### config.mk
export PLATFORM = ihp-sg13g2
export DESIGN_NAME = apb_wait_slave_flat
export DESIGN_NICKNAME = d
export VERILOG_FILES = /design/src/rtl/apb_wait_slave_pkg.sv /design/src/rtl/apb_wait_slave_if.sv /design/src/rtl/apb_wait_slave_regbank.sv /design/src/rtl/apb_wait_slave.sv /design/src/flat_wrapper.sv
export SDC_FILE = /design/constraint.sdc
export NUM_CORES = 1
export LEC_CHECK = 0
export ABC_AREA = 1
export BUFFER_PORTS_ARGS = -buffer_cell sg13g2_buf_2
export CAP_MARGIN = 30
export CORE_ASPECT_RATIO = 1.4
export CORE_MARGIN = 20
export CORE_UTILIZATION = 45
export CTS_BUF_LIST = sg13g2_buf_8 sg13g2_buf_16
export DETAILED_ROUTE_END_ITERATION = 8
export SYNTH_ARGS = -nofsm -noshare
export SYNTH_HDL_FRONTEND = slang
export SYNTH_HIERARCHICAL = 1
export SYNTH_SLANG_ARGS = --single-unit
### constraint.sdc
create_clock -name pclk -period 2.2 [get_ports pclk]
set_input_delay 0.44 -clock pclk [delete_from_list [all_inputs] [get_ports pclk]]
set_output_delay 0.44 -clock pclk [all_outputs]
set_load 0.01 [all_outputs]
### src/rtl/apb_wait_slave_pkg.sv
// rtl/apb_wait_slave_pkg.sv - shared types and constants for the APB wait-state completer
// Optional feature macro: APB4_PSTRB_EN (byte-strobe writes).
package apb_wait_slave_pkg;

    typedef enum logic [1:0] {
        IDLE  = 2'd0,
        WAIT  = 2'd1,
        READY = 2'd2
    } state_t;

    localparam int CTRL_IDX = 0;
    localparam int ID_IDX   = 1;
    localparam int RAM_BASE = 2;
    localparam int WAIT_W   = 4;

endpackage

### src/rtl/apb_wait_slave_if.sv
// rtl/apb_wait_slave_if.sv - APB3 bus bundle between bridge (master) and completer (slave)
// Signals: psel, penable, paddr, pwrite, pwdata, [pstrb], prdata, pready, pslverr.
// Optional feature macro: APB4_PSTRB_EN adds pstrb.
interface apb_wait_slave_if #(
    parameter int ADDR_W = 12,
    parameter int DATA_W = 32
);
    logic              psel;
    logic              penable;
    logic [ADDR_W-1:0] paddr;
    logic              pwrite;
    logic [DATA_W-1:0] pwdata;
`ifdef APB4_PSTRB_EN
    logic [DATA_W/8-1:0] pstrb;
`endif
    logic [DATA_W-1:0] prdata;
    logic              pready;
    logic              pslverr;

    modport master (
        output psel, penable, paddr, pwrite, pwdata,
`ifdef APB4_PSTRB_EN
        output pstrb,
`endif
        input  prdata, pready, pslverr
    );

    modport slave (
        input  psel, penable, paddr, pwrite, pwdata,
`ifdef APB4_PSTRB_EN
        input  pstrb,
`endif
        output prdata, pready, pslverr
    );
endinterface

### src/rtl/apb_wait_slave_regbank.sv
// rtl/apb_wait_slave_regbank.sv - CTRL/ID/RAM storage, address decode, strobe merge, error flag, read mux
// Ports: clk, rst (sync, high), we (commit strobe), addr/write (latched access),
//        wdata, [strb], err (access would fault), rdata (0 on error), wait_n (CTRL.WAIT_N).
// Optional feature macro: APB4_PSTRB_EN (per-lane write enables from strb).
module apb_wait_slave_regbank
    import apb_wait_slave_pkg::*;
#(
    parameter int          DATA_W   = 32,
    parameter int          ADDR_W   = 12,
    parameter int          DEPTH    = 16,
    parameter logic [3:0]  DEF_WAIT = 4'd0,
    parameter logic [31:0] ID_VALUE = 32'hA5B2_0001
) (
    input  logic              clk,
    input  logic              rst,
    input  logic              we,
    input  logic [ADDR_W-1:0] addr,
    input  logic              write,
    input  logic [DATA_W-1:0] wdata,
`ifdef APB4_PSTRB_EN
    input  logic [DATA_W/8-1:0] strb,
`endif
    output logic              err,
    output logic [DATA_W-1:0] rdata,
    output logic [WAIT_W-1:0] wait_n
);
    localparam int RAM_N  = DEPTH - RAM_BASE;
    localparam int RAM_AW = (RAM_N > 1) ? $clog2(RAM_N) : 1;

    logic [DATA_W-1:0] ram [RAM_N];

    logic [31:0]       idx;
    logic              oob;
    logic              is_ctrl;
    logic              is_id;
    logic              is_ram;
    logic [RAM_AW-1:0] ram_off;
    logic [DATA_W-1:0] raw;
    logic [DATA_W-1:0] merged;

    assign idx     = 32'(addr[ADDR_W-1:2]);
    assign oob     = idx >= 32'(DEPTH);
    assign is_ctrl = idx == 32'(CTRL_IDX);
    assign is_id   = idx == 32'(ID_IDX);
    assign is_ram  = !oob && (idx >= 32'(RAM_BASE));
    assign ram_off = RAM_AW'(idx - 32'(RAM_BASE));

    assign err = (addr[1:0] != 2'b00) || oob || (write && is_id);

    // Unmasked current word; also the base for strobe merging.
    always_comb begin
        raw = '0;
        if (is_ctrl)
            raw = DATA_W'(wait_n);
        else if (is_id)
            raw = ID_VALUE[DATA_W-1:0];
        else if (is_ram)
            raw = ram[ram_off];
    end

    assign rdata = err ? '0 : raw;

`ifdef APB4_PSTRB_EN
    always_comb begin
        merged = raw;
        for (int i = 0; i < DATA_W/8; i++)
            if (strb[i])
                merged[8*i +: 8] = wdata[8*i +: 8];
    end
`else
    assign merged = wdata;
`endif

    always_ff @(posedge clk) begin
        if (rst) begin
            wait_n <= DEF_WAIT;
            for (int i = 0; i < RAM_N; i++)
                ram[i] <= '0;
        end else if (we && !err) begin
            if (is_ctrl)
                wait_n <= merged[WAIT_W-1:0];
            else if (is_ram)
                ram[ram_off] <= merged;
        end
    end
endmodule

### src/rtl/apb_wait_slave.sv
// rtl/apb_wait_slave.sv - APB3 completer with register bank and programmable PREADY wait states
// Ports: pclk, preset (sync, active-high), pclken (state advances only when 1),
//        apb (slave modport: psel/penable/paddr/pwrite/pwdata/[pstrb] in, prdata/pready/pslverr out).
// Optional feature macro: APB4_PSTRB_EN (byte-strobe writes).
module apb_wait_slave
    import apb_wait_slave_pkg::*;
#(
    parameter int          DATA_W   = 32,
    parameter int          ADDR_W   = 12,
    parameter int          DEPTH    = 16,
    parameter logic [3:0]  DEF_WAIT = 4'd0,
    parameter logic [31:0] ID_VALUE = 32'hA5B2_0001
) (
    input  logic            pclk,
    input  logic            preset,
    input  logic            pclken,
    apb_wait_slave_if.slave apb
);
    state_t            state, state_n;
    logic [WAIT_W-1:0] cnt, cnt_n;
    logic [ADDR_W-1:0] addr_q, addr_n;
    logic              write_q, write_n;
    logic [WAIT_W-1:0] wait_n;
    logic              err;
    logic [DATA_W-1:0] rdata;
    logic              we;

    always_ff @(posedge pclk) begin
        if (preset) begin
            state   <= IDLE;
            cnt     <= '0;
            addr_q  <= '0;
            write_q <= 1'b0;
        end else if (pclken) begin
            state   <= state_n;
            cnt     <= cnt_n;
            addr_q  <= addr_n;
            write_q <= write_n;
        end
    end

    always_comb begin
        state_n = state;
        cnt_n   = cnt;
        addr_n  = addr_q;
        write_n = write_q;
        we      = 1'b0;
        case (state)
            IDLE: begin
                // A stray access phase (penable without setup) is ignored.
                if (apb.psel && !apb.penable) begin
                    addr_n  = apb.paddr;
                    write_n = apb.pwrite;
                    if (wait_n == '0) begin
                        state_n = READY;
                    end else begin
                        cnt_n   = wait_n;
                        state_n = WAIT;
                    end
                end
            end
            WAIT: begin
                if (!apb.psel)
                    state_n = IDLE;
                else if (cnt == WAIT_W'(1))
                    state_n = READY;
                else
                    cnt_n = cnt - WAIT_W'(1);
            end
            READY: begin
                state_n = IDLE;
                we      = pclken && apb.psel && write_q;
            end
            default: state_n = IDLE;
        endcase
    end

    // Outputs depend only on registered state and the latched address.
    assign apb.pready  = (state == READY);
    assign apb.pslverr = (state == READY) && err;
    assign apb.prdata  = ((state == READY) && !write_q) ? rdata : '0;

    apb_wait_slave_regbank #(
        .DATA_W   (DATA_W),
        .ADDR_W   (ADDR_W),
        .DEPTH    (DEPTH),
        .DEF_WAIT (DEF_WAIT),
        .ID_VALUE (ID_VALUE)
    ) u_regbank (
        .clk    (pclk),
        .rst    (preset),
        .we     (we),
        .addr   (addr_q),
        .write  (write_q),
        .wdata  (apb.pwdata),
`ifdef APB4_PSTRB_EN
        .strb   (apb.pstrb),
`endif
        .err    (err),
        .rdata  (rdata),
        .wait_n (wait_n)
    );
endmodule

### src/flat_wrapper.sv
// flat-port wrapper written by rule: the top's interface ports become plain ports
module apb_wait_slave_flat import apb_wait_slave_pkg::*;
#(
    parameter int          DATA_W   = 32,
    parameter int          ADDR_W   = 12,
    parameter int          DEPTH    = 16,
    parameter logic [3:0]  DEF_WAIT = 4'd0,
    parameter logic [31:0] ID_VALUE = 32'hA5B2_0001
)
  (pclk, preset, pclken, apb_psel, apb_penable, apb_paddr, apb_pwrite, apb_pwdata, apb_prdata, apb_pready, apb_pslverr);
  apb_wait_slave_if #(.ADDR_W(ADDR_W), .DATA_W(DATA_W)) apb_i ();
  input  logic pclk;
  input  logic preset;
  input  logic pclken;
  input wire logic [$bits(apb_i.psel)-1:0] apb_psel;
  input wire logic [$bits(apb_i.penable)-1:0] apb_penable;
  input wire logic [$bits(apb_i.paddr)-1:0] apb_paddr;
  input wire logic [$bits(apb_i.pwrite)-1:0] apb_pwrite;
  input wire logic [$bits(apb_i.pwdata)-1:0] apb_pwdata;
  output wire logic [$bits(apb_i.prdata)-1:0] apb_prdata;
  output wire logic [$bits(apb_i.pready)-1:0] apb_pready;
  output wire logic [$bits(apb_i.pslverr)-1:0] apb_pslverr;
  assign apb_i.psel = apb_psel;
  assign apb_i.penable = apb_penable;
  assign apb_i.paddr = apb_paddr;
  assign apb_i.pwrite = apb_pwrite;
  assign apb_i.pwdata = apb_pwdata;
  assign apb_prdata = apb_i.prdata;
  assign apb_pready = apb_i.pready;
  assign apb_pslverr = apb_i.pslverr;
  apb_wait_slave #(.DATA_W(DATA_W), .ADDR_W(ADDR_W), .DEPTH(DEPTH), .DEF_WAIT(DEF_WAIT), .ID_VALUE(ID_VALUE)) u_core (.pclk(pclk), .preset(preset), .pclken(pclken), .apb(apb_i));
endmodule
Yosys cells after proc, flatten, opt, wreduce, memory -nomap -nowiden
Memory sizes are Yosys's and may differ from the RTL's.
Cells that the tools add are included.

word-level totals
  output and inout port bits = 34
  memories = 1
  register bits after elaboration = 23
  bits in writable memories = 448
  word-level logic and storage cells = 69

memory list
  name                  words  width  rd ports  clocked after Yosys merged registers in  wr ports  line                          text
  u_core.u_regbank.ram  14     32     1         0                                        14        apb_wait_slave_regbank.sv:30  logic [DATA_W-1:0] ram [RAM_N];

cells by class
  equality and inequality tests = 9
  mux-type cells = 26
  $lt $le $gt $ge = 2
  add/sub/neg operators = 2
  reduce and logical (&&, ||, !) cells = 24

operator list
  kind                                                                number
  two-way mux 32 bit                                                  6
  zero test 32 bit                                                    1
  OR reduction 32 bit                                                 1
  two-way mux 4 bit                                                   5
  equality test 10 x 1 -> 1 bit, second input constant                1
  greater-or-equal comparator 10 x 2 -> 1 bit, second input constant  1
  greater-or-equal comparator 10 x 5 -> 1 bit, second input constant  1
  two-way mux 1 bit                                                   9
  logical AND 1 bit                                                   8
  two-way mux 2 bit                                                   4
  case mux 4 bit (2 select lines)                                     1
  inequality test 2 bit, second input constant                        3
  AND reduction 3 bit                                                 2
  AND reduction 6 bit                                                 1
  equality test 4 x 1 -> 1 bit, second input constant                 1
  zero test 1 bit                                                     4
  zero test 4 bit                                                     1
  case mux 2 bit (2 select lines)                                     1
  nonzero test 2 bit                                                  2
  subtractor 4 x 1 -> 4 bit, second input constant                    1
  subtractor 4 x 2 -> 4 bit, second input constant                    1
  inequality test 3 x 2 -> 1 bit, second input constant               1
  equality test 2 x 1 -> 1 bit, second input constant                 1
  equality test 2 bit, second input constant                          1
  other kinds (4)                                                     5

Depth between registers and ports, before layout
Gate-level depths: netlist (run 1).

  depth in word-level cells = 10
  gate-level depth with buffers = 15
  mapped depth without buffers = 12

Hierarchy
Netlist (run 1), hierarchy kept.

by module, submodules not included
  module                  area each (um^2)  seq. area each (um^2)  cells an instance  instances
  apb_wait_slave_regbank  43,226.7          22,142.9               2,682              1
  apb_wait_slave          2,199.0           930.8                  173                1

Worst setup path before layout (run 1)
OpenSTA, ideal clock, no wires.

  path kind = reg-to-output
  start = reg u_core.addr_q[3]
  end = out apb_prdata[17]
  arrival time = 1,218 ps
  slack = 542 ps
  buffers on the path = 4
  stages on the path, launching flop included = 16
  cell sequence = dfrbpq_1 buf_8 nor2_2 inv_1 nand2_1 buf_4 inv_2 nor2_2 buf_4 inv_2 buf_2 nor2_1 nor2_1 a21oi_1 nand2b_1 nor2b_1

between the ends
  word-level cells in the longest chain between the ends = 8
  elaborated cells on any way between the ends = 16
  those cells by class = 1 x add/sub; 2 x order compare; 1 x eq/ne; 5 x mux; 6 x reduce/logical; 1 x memory

RTL lines
  element                                                       line                          text
  from (decl)                                                   apb_wait_slave.sv:21          logic [ADDR_W-1:0] addr_q, addr_n;
  from (signal assigned)                                        apb_wait_slave.sv:37          addr_q <= addr_n;
  branches (longest 6 deep; another with memory (14 x 32 bit))  n/a
  two-way mux 32 bit *                                          apb_wait_slave_regbank.sv:61  assign rdata = err ? '0 : raw;
  net u_core.rdata[17]                                          apb_wait_slave.sv:25          logic [DATA_W-1:0] rdata;
  two-way mux 32 bit *                                          apb_wait_slave.sv:81          assign apb.prdata = ((state == READY) && !write_q) ? rdata : '0;
  to (decl)                                                     flat_wrapper.sv:20            output wire logic [$bits(apb_i.prdata)-1:0] apb_prdata;

Mark *: on every way through the listed nets, which the timed path passes.

Final worst setup path (run 1)
  start = reg u_core.addr_q[3]
  end = out apb_prdata[5]

Same word-level chain as after synthesis.

==> results of run 1 <==
==> Yosys cell counts (6+ instances only) <==
cell        n  area share
nand2b_1   17      0.0034
buf_2     100       0.020
buf_4      29      0.0093
nor4_1     12      0.0029
nor2b_1    40      0.0080
inv_2       6     0.00096
dfrbpq_1  471        0.51
buf_1     163       0.026
nor2_2      6      0.0014
a22oi_1   230       0.055
nor2_1     81       0.013
nor3_1     15      0.0030
o21ai_1    20      0.0040
nand3_1   915        0.18
buf_16     32       0.032
inv_1      43      0.0052
nand2_1   512       0.082
nand2_2     6      0.0014
a21oi_1   111       0.022
buf_8      29       0.015
==> area by class of cell <==
cell class,instances,area share
antenna,2,0.000194
inverter,49,0.00537
multi-input combinational,1980,0.322
timing repair buffer,671,0.133
sequential,471,0.412
clock buffer,81,0.0656
tie,471,0.0610
clock inverter,1,0.0000971
==> cells by family (layout without fill, tap and decap cells) <==
| kind of cell | count (synthesis) | after routing | share of synthesized area |
|---|---|---|---|
| flops | 471 | 471 | 0.508 |
| simple gates | 1616 | 1616 | 0.301 |
| buf+inv | 402 | 802 | 0.108 |
| compound gates | 362 | 362 | 0.0814 |
| other cells | 2 | 473 | 0.000320 |
| xor+xnor | 2 | 2 | 0.000639 |
==> critical path: stages (launching register included) <==
cell and delay [ns]:
dfrbpq_2 0.21, buf_8 0.09, inv_4 0.02, nor2_2 0.04
buf_8 0.11, buf_16 0.09, buf_1 0.08, buf_8 0.09
buf_16 0.08, a22oi_1 0.12, a21oi_2 0.09, nor4_2 0.21
nor2_2 0.08, nor2b_1 0.08, buf_2 0.09
==> stage by stage <==
stage,hold slack [ns],TNS [ns]
floorplan,0.264,0
global placement,0.274,-0.0936
detailed placement,0.283,-0.0774
CTS,0.260,-0.958
global route,0.264,-3.67
finish,0.290,-0.211
==> power groups by stage <==
stage               clock network, mW  registers [mW]  logic [mW]
floorplan                           0            11.7       0.685
global placement                    0            11.7        1.19
detailed placement                  0            11.8        1.19
CTS                              8.07            11.7        1.36
global route                     8.38            11.7        1.65
finish                           8.09            11.7        1.55
==> sequential cells by signal (all words and copies together), names as in the netlist <==
signal,cells
u_core/addr_q,12
u_core/write_q,1
u_core/state,2
u_core/u_regbank/wait_n,4
u_core/u_regbank/ram,448
u_core/cnt,4
==> final timing paths <==
check / startpoint / endpoint / slack (ns) / cells past startpoint
hold reg to reg: u_core/u_regbank/ram[8][13] / u_core/u_regbank/ram[8][13] / 0.29 / 2
hold / removal: u_core/u_regbank/ram[8][13] / u_core/u_regbank/ram[8][13] / 0.29 / 2
setup reg to reg: u_core/state[1] / u_core/u_regbank/ram[11][5] / 0.22 / 14
setup / recovery: u_core/addr_q[3] / apb_prdata[5] / -0.05 / 14
==> per-layer routing <==
metal	global-route usage	vias up	wire, um	share of wire
Metal5	0	-	202	0.0016
Metal4	0.00838	26	9720	0.079
Metal2	0.317	11400	62900	0.51
Metal1	-	11600	-	-
Metal3	0.184	1257	51100	0.41
==> what timing repair did <==
item / 4_1_cts / 5_1_grt
setup buffers: 22 / 19
resized for setup: 153 / 135
setup endpoints to repair: 32 / 37
pin swaps: 40 / 69
==> results by group, run 1 <==
Global route
  • Initial antenna violation count: 3
  • Largest net degree at the start of global routing: 17
  • Total congestion overflow: 0
  • Total global-route track usage: 0.124
  • Vias in the first global route: roughly 24,000
  • First-pass GRT wire length: around 180,000 um

Synth
  • Synth Flop Type: dfrbpq_1
  • Mapped Area: around 45,000 sq um
  • Synth Area per Inst: approximately 16 sq um
  • Cell variety after synth: 30
  • Seq cells post-synth: around 470
  • Sequential area share after synthesis: 0.508
  • Cells after synthesis: approximately 2,900
  • YS warnings: 7

Power
  • Sw frac: 0.177
  • NetSw: roughly 3.8 mW
  • Power Total: around 21 mW
  • Internal: 17.5 mW
  • Cell Pwr Density: about 380 nW/um^2
  • Seq pwr share: 0.547
  • Comb power frac: 0.073
  • Worst VDD drop: around 0.023 V
  • Clock power share: 0.380
  • Leak pwr: approximately 3000 nW

Die
  • Initial Util: 0.457
  • Die Area: ~130,000 sq um
  • Tap cells: 0
  • Chip Height: roughly 420 um
  • Die width: just over 300 um
  • Core area: roughly 100,000 sq um
  • Row count: between 90 and 100
  • Ports: 84

Drt
  • Initial detailed-routing violation count: approximately 1,900
  • Routed wire length: 124,000 um
  • DRT Pass-1 Iters: 5
  • Wire length per cell: ~33 um
  • Via Count: roughly 24,000
  • DRC Markers: 0
  • Via density: between 6 and 7
  • DRT antenna net count: 0

Place
  • Dpl cell area: 50,200 sq um
  • Gp weighted congestion: 0.498
  • Final HPWL DP: roughly 93,000 um
  • Dpl cells: approximately 3,600
  • Port-buffer cells: slightly above 80
  • Pre-CTS worst setup slack: -0.0774 ns

Layout
  • Synthesis-to-layout area growth: 23.3%
  • Final std cells w/o fill: between 3,000 and 4,000
  • Fin util: 0.564
  • Final nets: between 3,000 and 4,000
  • Share of cells above drive strength 1: 0.151
  • Multi-input logic area: between 15,000 and 20,000 sq um
  • Cell area after layout: 56,000 sq um
  • FILL cells: around 5,400
  • Most frequent cells in the layout: 915 x nand3_1, 501 x nand2_1, 471 x tiehi
  • Register Area: 23,100 sq um
  • Most common cell after layout, fill and taps aside: nand3_1

Timing
  • Fin crit period: ~2.2 ns
  • Slew Viols, Final: 0
  • Fmax: approximately 450 MHz
  • Final Hold Fails: 0
  • Final setup viols: 11
  • Max_slew headroom: 0.835
  • Worst Skew: between 0.01 and 0.015 ns
  • Worst Tran Pin Value: a little over 0.4 ns
  • Period utilisation layout: 1.02
  • Setup repair after global routing missed its margin: true
  • Worst setup margin: -0.0463 ns
  • Max-fanout violation count: 1

Worst setup path
  • CP Max Fanout: 8
  • WP data required: approximately 1.8 ns
  • Worst Setup Path Type: reg -> out
  • Critical path launch point type: register
  • Arrival @ worst endpoint: 1.81 ns
  • Crit path capture type: output port

Clock network
  • Maximum clock path buffer count: 3
  • TritonCTS clock tree: done
  • CTS sink cnt: 471
  • Worst-Skew Late Latency: between 0.3 and 0.4 ns
  • Worst-path clk slew: 0.02 ns
  • Htree depth: 4
  • CTS Root Buffer Type: buf_16
  • Num CTS Buffers: 76
  • Hold Buf Count CTS: 0

Status
  • Violated checks: max-fanout violations, negative setup slack
  • Outcome: finished, violations left

Run
  • MaxCap Viol Count: 0

Worst hold path
  • Hold/Removal Path Class: reg -> reg
No activity file was read; power rests on OpenSTA's default activity.
==> inputs of run 2 (changes only) <==
- ABC_AREA: 1 -> 0
- BUFFER_PORTS_ARGS: -buffer_cell sg13g2_buf_2 -> -buffer_cell sg13g2_buf_4
==> results by group, run 2 <==
Status
  • Outcome: finished, violations left
  • Violated checks: max-fanout violations, negative setup slack

Worst setup path
  • Slowest CP cell: or4_1
  • R2r worst-path depth: 10 (-4)
  • Reg2reg setup slack: 0.15 ns (-0.07 ns)
  • CP Max Fanout: 8 (unchanged)
  • Slowest stage delay, CP: 0.28 ns (+0.07 ns)
  • FF-to-FF Start: u_core/state[1]
  • Crit path capture type: output port
  • Arrival @ worst endpoint: 1.78 ns (-0.03 ns)
  • Critical path capture point: apb_prdata[9]
  • Worst Setup SP: u_core/addr_q[10]
  • Critical path launch point type: register
  • CP Cell Sequence: or4_1 > or4_1 > or2_2 > buf_2 > buf_8 > buf_16 > a21oi_2 > and2_2 > buf_8
  • WP data required: 1.76 ns (about the same)
  • Worst Setup Path Type: reg -> out
  • Reg2reg end: u_core/u_regbank/ram[11][7]

Synth
  • Most common cell in the netlist: dfrbpq_1
  • Synth top area cells: dfrbpq_1 51%, mux2_1 9.2%, mux4_1 7.8%
  • YS warnings: 7 (unchanged)
  • Top cells by count, synth: 471 x dfrbpq_1, 287 x nand2_1, 265 x o21ai_1
  • Seq cells post-synth: 471 (unchanged)
  • Sequential area share after synthesis: 0.506 (-0.00237)
  • Mapped Area: 45,600 sq um (+0.46%)
  • Cell variety after synth: 39 (+30%)
  • Cells after synthesis: 2,341 (-18%)
  • Synth Area per Inst: 19.5 sq um (+23%)
  • Yosys top cell area share: 0.506 (-0.00237)
  • Leading area contributor after synthesis: dfrbpq_1
  • Synth Flop Type: dfrbpq_1

Drt
  • WL Metal3: 38,900 um (-24%)
  • Routed wl Metal4: 3290 um (-66%)
  • Via Count: 18,600 (-23%)
  • Routed wire length: 94,900 um (-23%)
  • DRC Markers: 0 (unchanged)
  • DRT Pass-1 Iters: 6 (+1)
  • Wire length per cell: 30.7 um (-7.5%)
  • DRT antenna net count: 0 (unchanged)
  • Wl on Metal2: 52,700 um (-16%)
  • Initial detailed-routing violation count: 945 (-49%)
  • Via density: 6.03 (-7.5%)

Worst hold path
  • Hold path startpoint: apb_paddr[10]
  • Hold/Removal Path Class: in -> reg
  • WHS Path Cells: 3 (+1)

Clock network
  • Htree depth: 4 (unchanged)
  • Num CTS Buffers: 76 (unchanged)
  • Worst-path clk slew: 0.02 ns (about the same)
  • CTS sink cnt: 471 (unchanged)
  • TritonCTS clock tree: done
  • CTS Root Buffer Type: buf_16
  • Worst-Skew Late Latency: 0.32 ns (about the same)
  • Maximum clock path buffer count: 3 (unchanged)

Timing
  • Worst Skew: 0.0109 ns (-0.000152 ns)
  • Fmax: 451 MHz (+1.3%)
  • Setup TNS: -0.0605 ns (+0.150 ns)
  • Worst setup margin: -0.0169 ns (+0.0294 ns)
  • Final setup viols: 7 (-4)
  • Slew Viols, Final: 0 (unchanged)
  • Max_slew headroom: 0.830 (-0.00505)
  • Final Hold Fails: 0 (unchanged)
  • WHS: 0.284 ns (-0.00619 ns)
  • Fin crit period: 2.22 ns (-0.0294 ns)
  • Max-fanout violation count: 1 (unchanged)
  • Setup repair after global routing missed its margin: true
  • Period utilisation layout: 1.01 (-0.0134)
  • Worst Tran Pin Value: 0.427 ns (+0.0127 ns)

Power
  • Cell Pwr Density: 373 nW/um^2 (-1.8%)
  • Power Total: 20.4 mW (-4.0%)
  • Leak pwr: 3160 nW (+3.6%)
  • Worst VDD drop: 0.0102 V (-55%)

Layout
  • Synthesis-to-layout area growth: 20.1%
  • Most frequent cells in the layout: 471 x tiehi, 467 x dfrbpq_1, 287 x nand2_1
  • Share of cells above drive strength 1: 0.128 (-0.0226)
  • Most common cell after layout, fill and taps aside: tiehi
  • Regs by FF count: u_core/u_regbank/ram (448), u_core/addr_q (12)
  • Register name with the most flops: u_core/u_regbank/ram
  • Final nets: 3,132 (-17%)
  • Cell area after layout: 54,800 sq um (-2.2%)
  • FILL cells: 5,258 (-2.5%)
  • Final std cells w/o fill: 3,086 (-17%)
  • Fin util: 0.550 (-0.0133)
  • Register Area: 23,100 sq um (about the same)
  • Largest register FFs: 448 (unchanged)
  • N_diodes: 0 (-2)
  • Multi-input logic area: 19,200 sq um (+6.5%)

Die
  • Die Area: 129,000 sq um (+0.40%)
  • Ports: 84 (unchanged)
  • Tap cells: 0 (unchanged)
  • Core area: 99,600 sq um (+0.18%)
  • Chip Height: 417 um (+0.21%)
  • Row count: 98 (unchanged)
  • Die width: 309 um (+0.20%)
  • Initial Util: 0.458 (+0.00126)

Place
  • Port-buffer cells: 83 (unchanged)
  • Final HPWL DP: 70,300 um (-25%)
  • Pre-CTS worst setup slack: 0.0857 ns (+0.163 ns)
  • Dpl cell area: 50,100 sq um (-0.21%)
  • Gp weighted congestion: 0.477 (-4.3%)
  • Dpl cells: 2,982 (-17%)

Global route
  • Total congestion overflow: 0 (unchanged)
  • Largest net degree at the start of global routing: 17 (unchanged)
  • First-pass GRT wire length: 143,000 um (-22%)
  • Vias in the first global route: 19,200 (-19%)
  • Initial antenna violation count: 0 (-3)
  • Total global-route track usage: 0.0958 (-0.0282)

Run
  • MaxCap Viol Count: 0 (unchanged)
==> run 2: cell count changes in the layout (fill, tap and decap cells not counted), moves of 169 or more <==
| cell | previous run | this run |
|---|---|---|
| nand2b_1 | 13 | 258 |
| nand3_1 | 915 | 7 |
| a22oi_1 | 230 | 61 |
| nand2_1 | 501 | 287 |
| o21ai_1 | 20 | 265 |
| mux2_1 | 0 | 231 |
| nor2b_1 | 23 | 198 |
==> run 2: cells by family after synthesis <==
kind of cell / count (synthesis) / share of synthesized area
xor gates and xnor gates: 1 / 0.000318
other: 2 / 0.000318
and+or+nand+nor: 868 / 0.164
buffers and inverters: 280 / 0.0767
DFF: 471 / 0.506
muxes: 324 / 0.169
AOI/OAI and AO/OA: 395 / 0.0839
==> run 2: repair_timing <==
| action | in CTS | in global routing |
|---|---|---|
| hold buffers | 0 | 0 |
| pin swaps | 11 | 18 |
| setup buffers | 16 | 11 |
| gates resized for setup | 98 | 51 |
| endpoints found under the setup margin | 32 | 80 |
==> run 2: metal layers <==
metal,part of all wire,track usage,vias up
Metal5,0,0,-
Metal3,0.41,0.144,468
Metal1,-,-,9452
Metal2,0.56,0.248,8676
Metal4,0.035,0.00197,0
==> run 2: worst min-delay path by stage <==
stage	slack [ns]	to
floorplan	0.28	u_core/u_regbank/ram[5][14]
global placement	0.29	u_core/u_regbank/ram[5][14]
detailed placement	0.29	u_core/u_regbank/ram[9][27]
CTS	0.21	u_core/addr_q[9]
global route	0.20	u_core/addr_q[9]
finish	0.28	u_core/addr_q[10]
==> run 2: cell type report <==
type	count	area share
tie	471	0.0624
clock buffer	81	0.0670
timing repair buffer	461	0.0970
clock inverter	1	0.0000993
inverter	13	0.00136
multi-input combinational	1588	0.351
sequential	471	0.421
==> run 2: worst max-delay path: cells and delay by family, from the launching register on <==
family	cells	cell delay [ns]
DFF	1	0.18
buffers and inverters	4	0.36
AOI/OAI and AO/OA	1	0.06
and+or+nand+nor	4	0.85
==> run 2: where the power goes <==
part	internal (mW)	switching [mW]
logic	0.371	0.434
registers	11.6	0.00553
clock network	5.35	2.67
total	17.3	3.11
==> inputs of run 3 (changes only) <==
==> constraint.sdc (replaced) <==
create_clock -name pclk -period 2.2 [get_ports pclk]
set_input_delay 0.22 -clock pclk [delete_from_list [all_inputs] [get_ports pclk]]
set_output_delay 0.22 -clock pclk [all_outputs]
set_load 0.01 [all_outputs]
==> results by group, run 3 (synthesis gave the netlist of run 2 again) <==
Status
  • Outcome: finished, violations left
  • Violated checks: max-fanout violations

Timing
  • Final Hold Fails: 0 (unchanged)
  • Period utilisation layout: 0.941 (-0.0667)
  • WHS: 0.0840 ns (-0.200 ns)
  • Worst Skew: 0.0231 ns (+0.0122 ns)
  • Worst Tran Pin Value: 0.406 ns (-0.0213 ns)
  • Fmax: 483 MHz (+7.1%)
  • Slew Viols, Final: 0 (unchanged)
  • Setup TNS: 0 ns (+0.0605 ns)
  • Setup repair after global routing missed its margin: true
  • Max_slew headroom: 0.838 (+0.00848)
  • Fin crit period: 2.07 ns (-0.147 ns)
  • Final setup viols: 0 (-7)
  • Max-fanout violation count: 1 (unchanged)

Run
  • MaxCap Viol Count: 0 (unchanged)

Worst setup path
  • CP Max Fanout: 8 (unchanged)
  • Critical path launch point type: register
  • Arrival @ worst endpoint: 2.26 ns (+0.48 ns)
  • Worst Setup Path Type: reg -> reg
  • WP data required: 2.39 ns (+0.63 ns)
  • Crit path capture type: register

Clock network
  • CTS Root Buffer Type: buf_16
  • TritonCTS clock tree: done
  • Num CTS Buffers: 76 (unchanged)
  • CTS sink cnt: 471 (unchanged)
  • Worst-Skew Late Latency: 0.33 ns (about the same)
  • Htree depth: 4 (unchanged)
  • Worst-path clk slew: 0.02 ns (about the same)
  • Maximum clock path buffer count: 3 (unchanged)

Layout
  • Final std cells w/o fill: 3,081 (-0.16%)
  • Most frequent cells in the layout: 471 x tiehi, 468 x dfrbpq_1, 287 x nand2_1
  • Fin util: 0.543 (-0.00769)
  • Largest register FFs: 448 (unchanged)
  • Most common cell after layout, fill and taps aside: tiehi
  • N_diodes: 0 (unchanged)
  • Share of cells above drive strength 1: 0.107 (-0.0206)
  • Synthesis-to-layout area growth: 18.4%
  • Register name with the most flops: u_core/u_regbank/ram
  • Final nets: 3,127 (-0.16%)
  • Regs by FF count: u_core/u_regbank/ram (448), u_core/addr_q (12)

Place
  • Final HPWL DP: 70,800 um (+0.76%)
  • Gp weighted congestion: 0.483 (+1.2%)
  • Dpl cells: 2,972 (-0.34%)
  • Port-buffer cells: 83 (unchanged)

Global route
  • Vias in the first global route: 19,000 (-1.0%)
  • First-pass GRT wire length: 142,000 um (-0.33%)
  • Largest net degree at the start of global routing: 17 (unchanged)
  • Initial antenna violation count: 0 (unchanged)
  • Total congestion overflow: 0 (unchanged)
  • Total global-route track usage: 0.0955 (-0.000360)

Drt
  • Routed wire length: 95,200 um (+0.39%)
  • DRT antenna net count: 0 (unchanged)
  • DRT Pass-1 Iters: 7 (+1)
  • Via density: 6.00 (-0.49%)
  • Via Count: 18,500 (-0.65%)
  • DRC Markers: 0 (unchanged)
  • Wire length per cell: 30.9 um (+0.55%)
  • Initial detailed-routing violation count: 978 (+3.5%)

Die
  • Die Area: 129,000 sq um (unchanged)
  • Initial Util: 0.458 (unchanged)
  • Chip Height: 417 um (unchanged)
  • Tap cells: 0 (unchanged)
  • Die width: 309 um (unchanged)
  • Row count: 98 (unchanged)
  • Core area: 99,600 sq um (unchanged)
  • Ports: 84 (unchanged)

Power
  • Worst VDD drop: 0.00852 V (-17%)
  • Cell Pwr Density: 378 nW/um^2 (+1.2%)
  • Power Total: 20.4 mW (-0.22%)
  • Leak pwr: 3180 nW (+0.53%)

Worst hold path
  • Hold/Removal Path Class: in -> reg
==> run 3: through the flow <==
stage               setup slack, ns  area [sq um]
floorplan                     0.684         49000
CTS                         0.00557         53600
global route                -0.0323         54000
detailed placement           0.0925         49800
finish                        0.130         54000
global placement              0.144         49800
==> run 3: cell type report <==
cell class | count | area, sq um
Fill cell | 5326 | 45500
Sequential cell | 471 | 23100
Multi-Input combinational cell | 1588 | 19100
Timing Repair Buffer | 456 | 4680
Clock buffer | 81 | 3670
Tie cell | 471 | 3420
Inverter | 13 | 72.6
Clock inverter | 1 | 5.44
==> run 3: worst paths after layout <==
kind,startpoint,end,slack (ns),cells past startpoint
max,u_core/state[1],u_core/u_regbank/ram[12][27],0.13,9
min,apb_pwdata[23],u_core/u_regbank/ram[7][23],0.08,3
max reg2reg,u_core/state[1],u_core/u_regbank/ram[12][27],0.13,9
min reg2reg,u_core/u_regbank/ram[11][19],u_core/u_regbank/ram[11][19],0.30,2
==> run 3: critical path, stage by stage (launching register included) <==
cell and delay (ns):
dfrbpq_1 0.27, nor2b_2 0.18, and4_1 0.23, nor2b_2 0.18, nand3_1 0.20, nor3_2 0.31
buf_1 0.19, buf_1 0.22, nand2_1 0.09, o21ai_1 0.05
==> run 3: metal layers <==
metal   vias to the layer above  share of wire  wire length, um  GRT usage
Metal5                        -        0.00040               38          0
Metal4                        9          0.035             3310    0.00385
Metal2                     8601           0.55            52700      0.245
Metal1                     9425              -                -          -
Metal3                      440           0.41            39200      0.143
==> run 3: what timing repair did <==
| item | CTS | global route |
|---|---|---|
| endpoints found under the setup margin | 23 | 100 |
| pin swaps | 0 | 4 |
| resized for setup | 15 | 33 |
| setup buffers | 0 | 11 |
| endpoints found under the hold margin | 2 | 16 |
| hold buffers | 2 | 14 |
==> run 3: report_power, final <==
part           internal (mW)  switching (mW)
clock network           5.35            2.67
logic                  0.341           0.421
registers               11.6         0.00708
total                   17.3            3.10
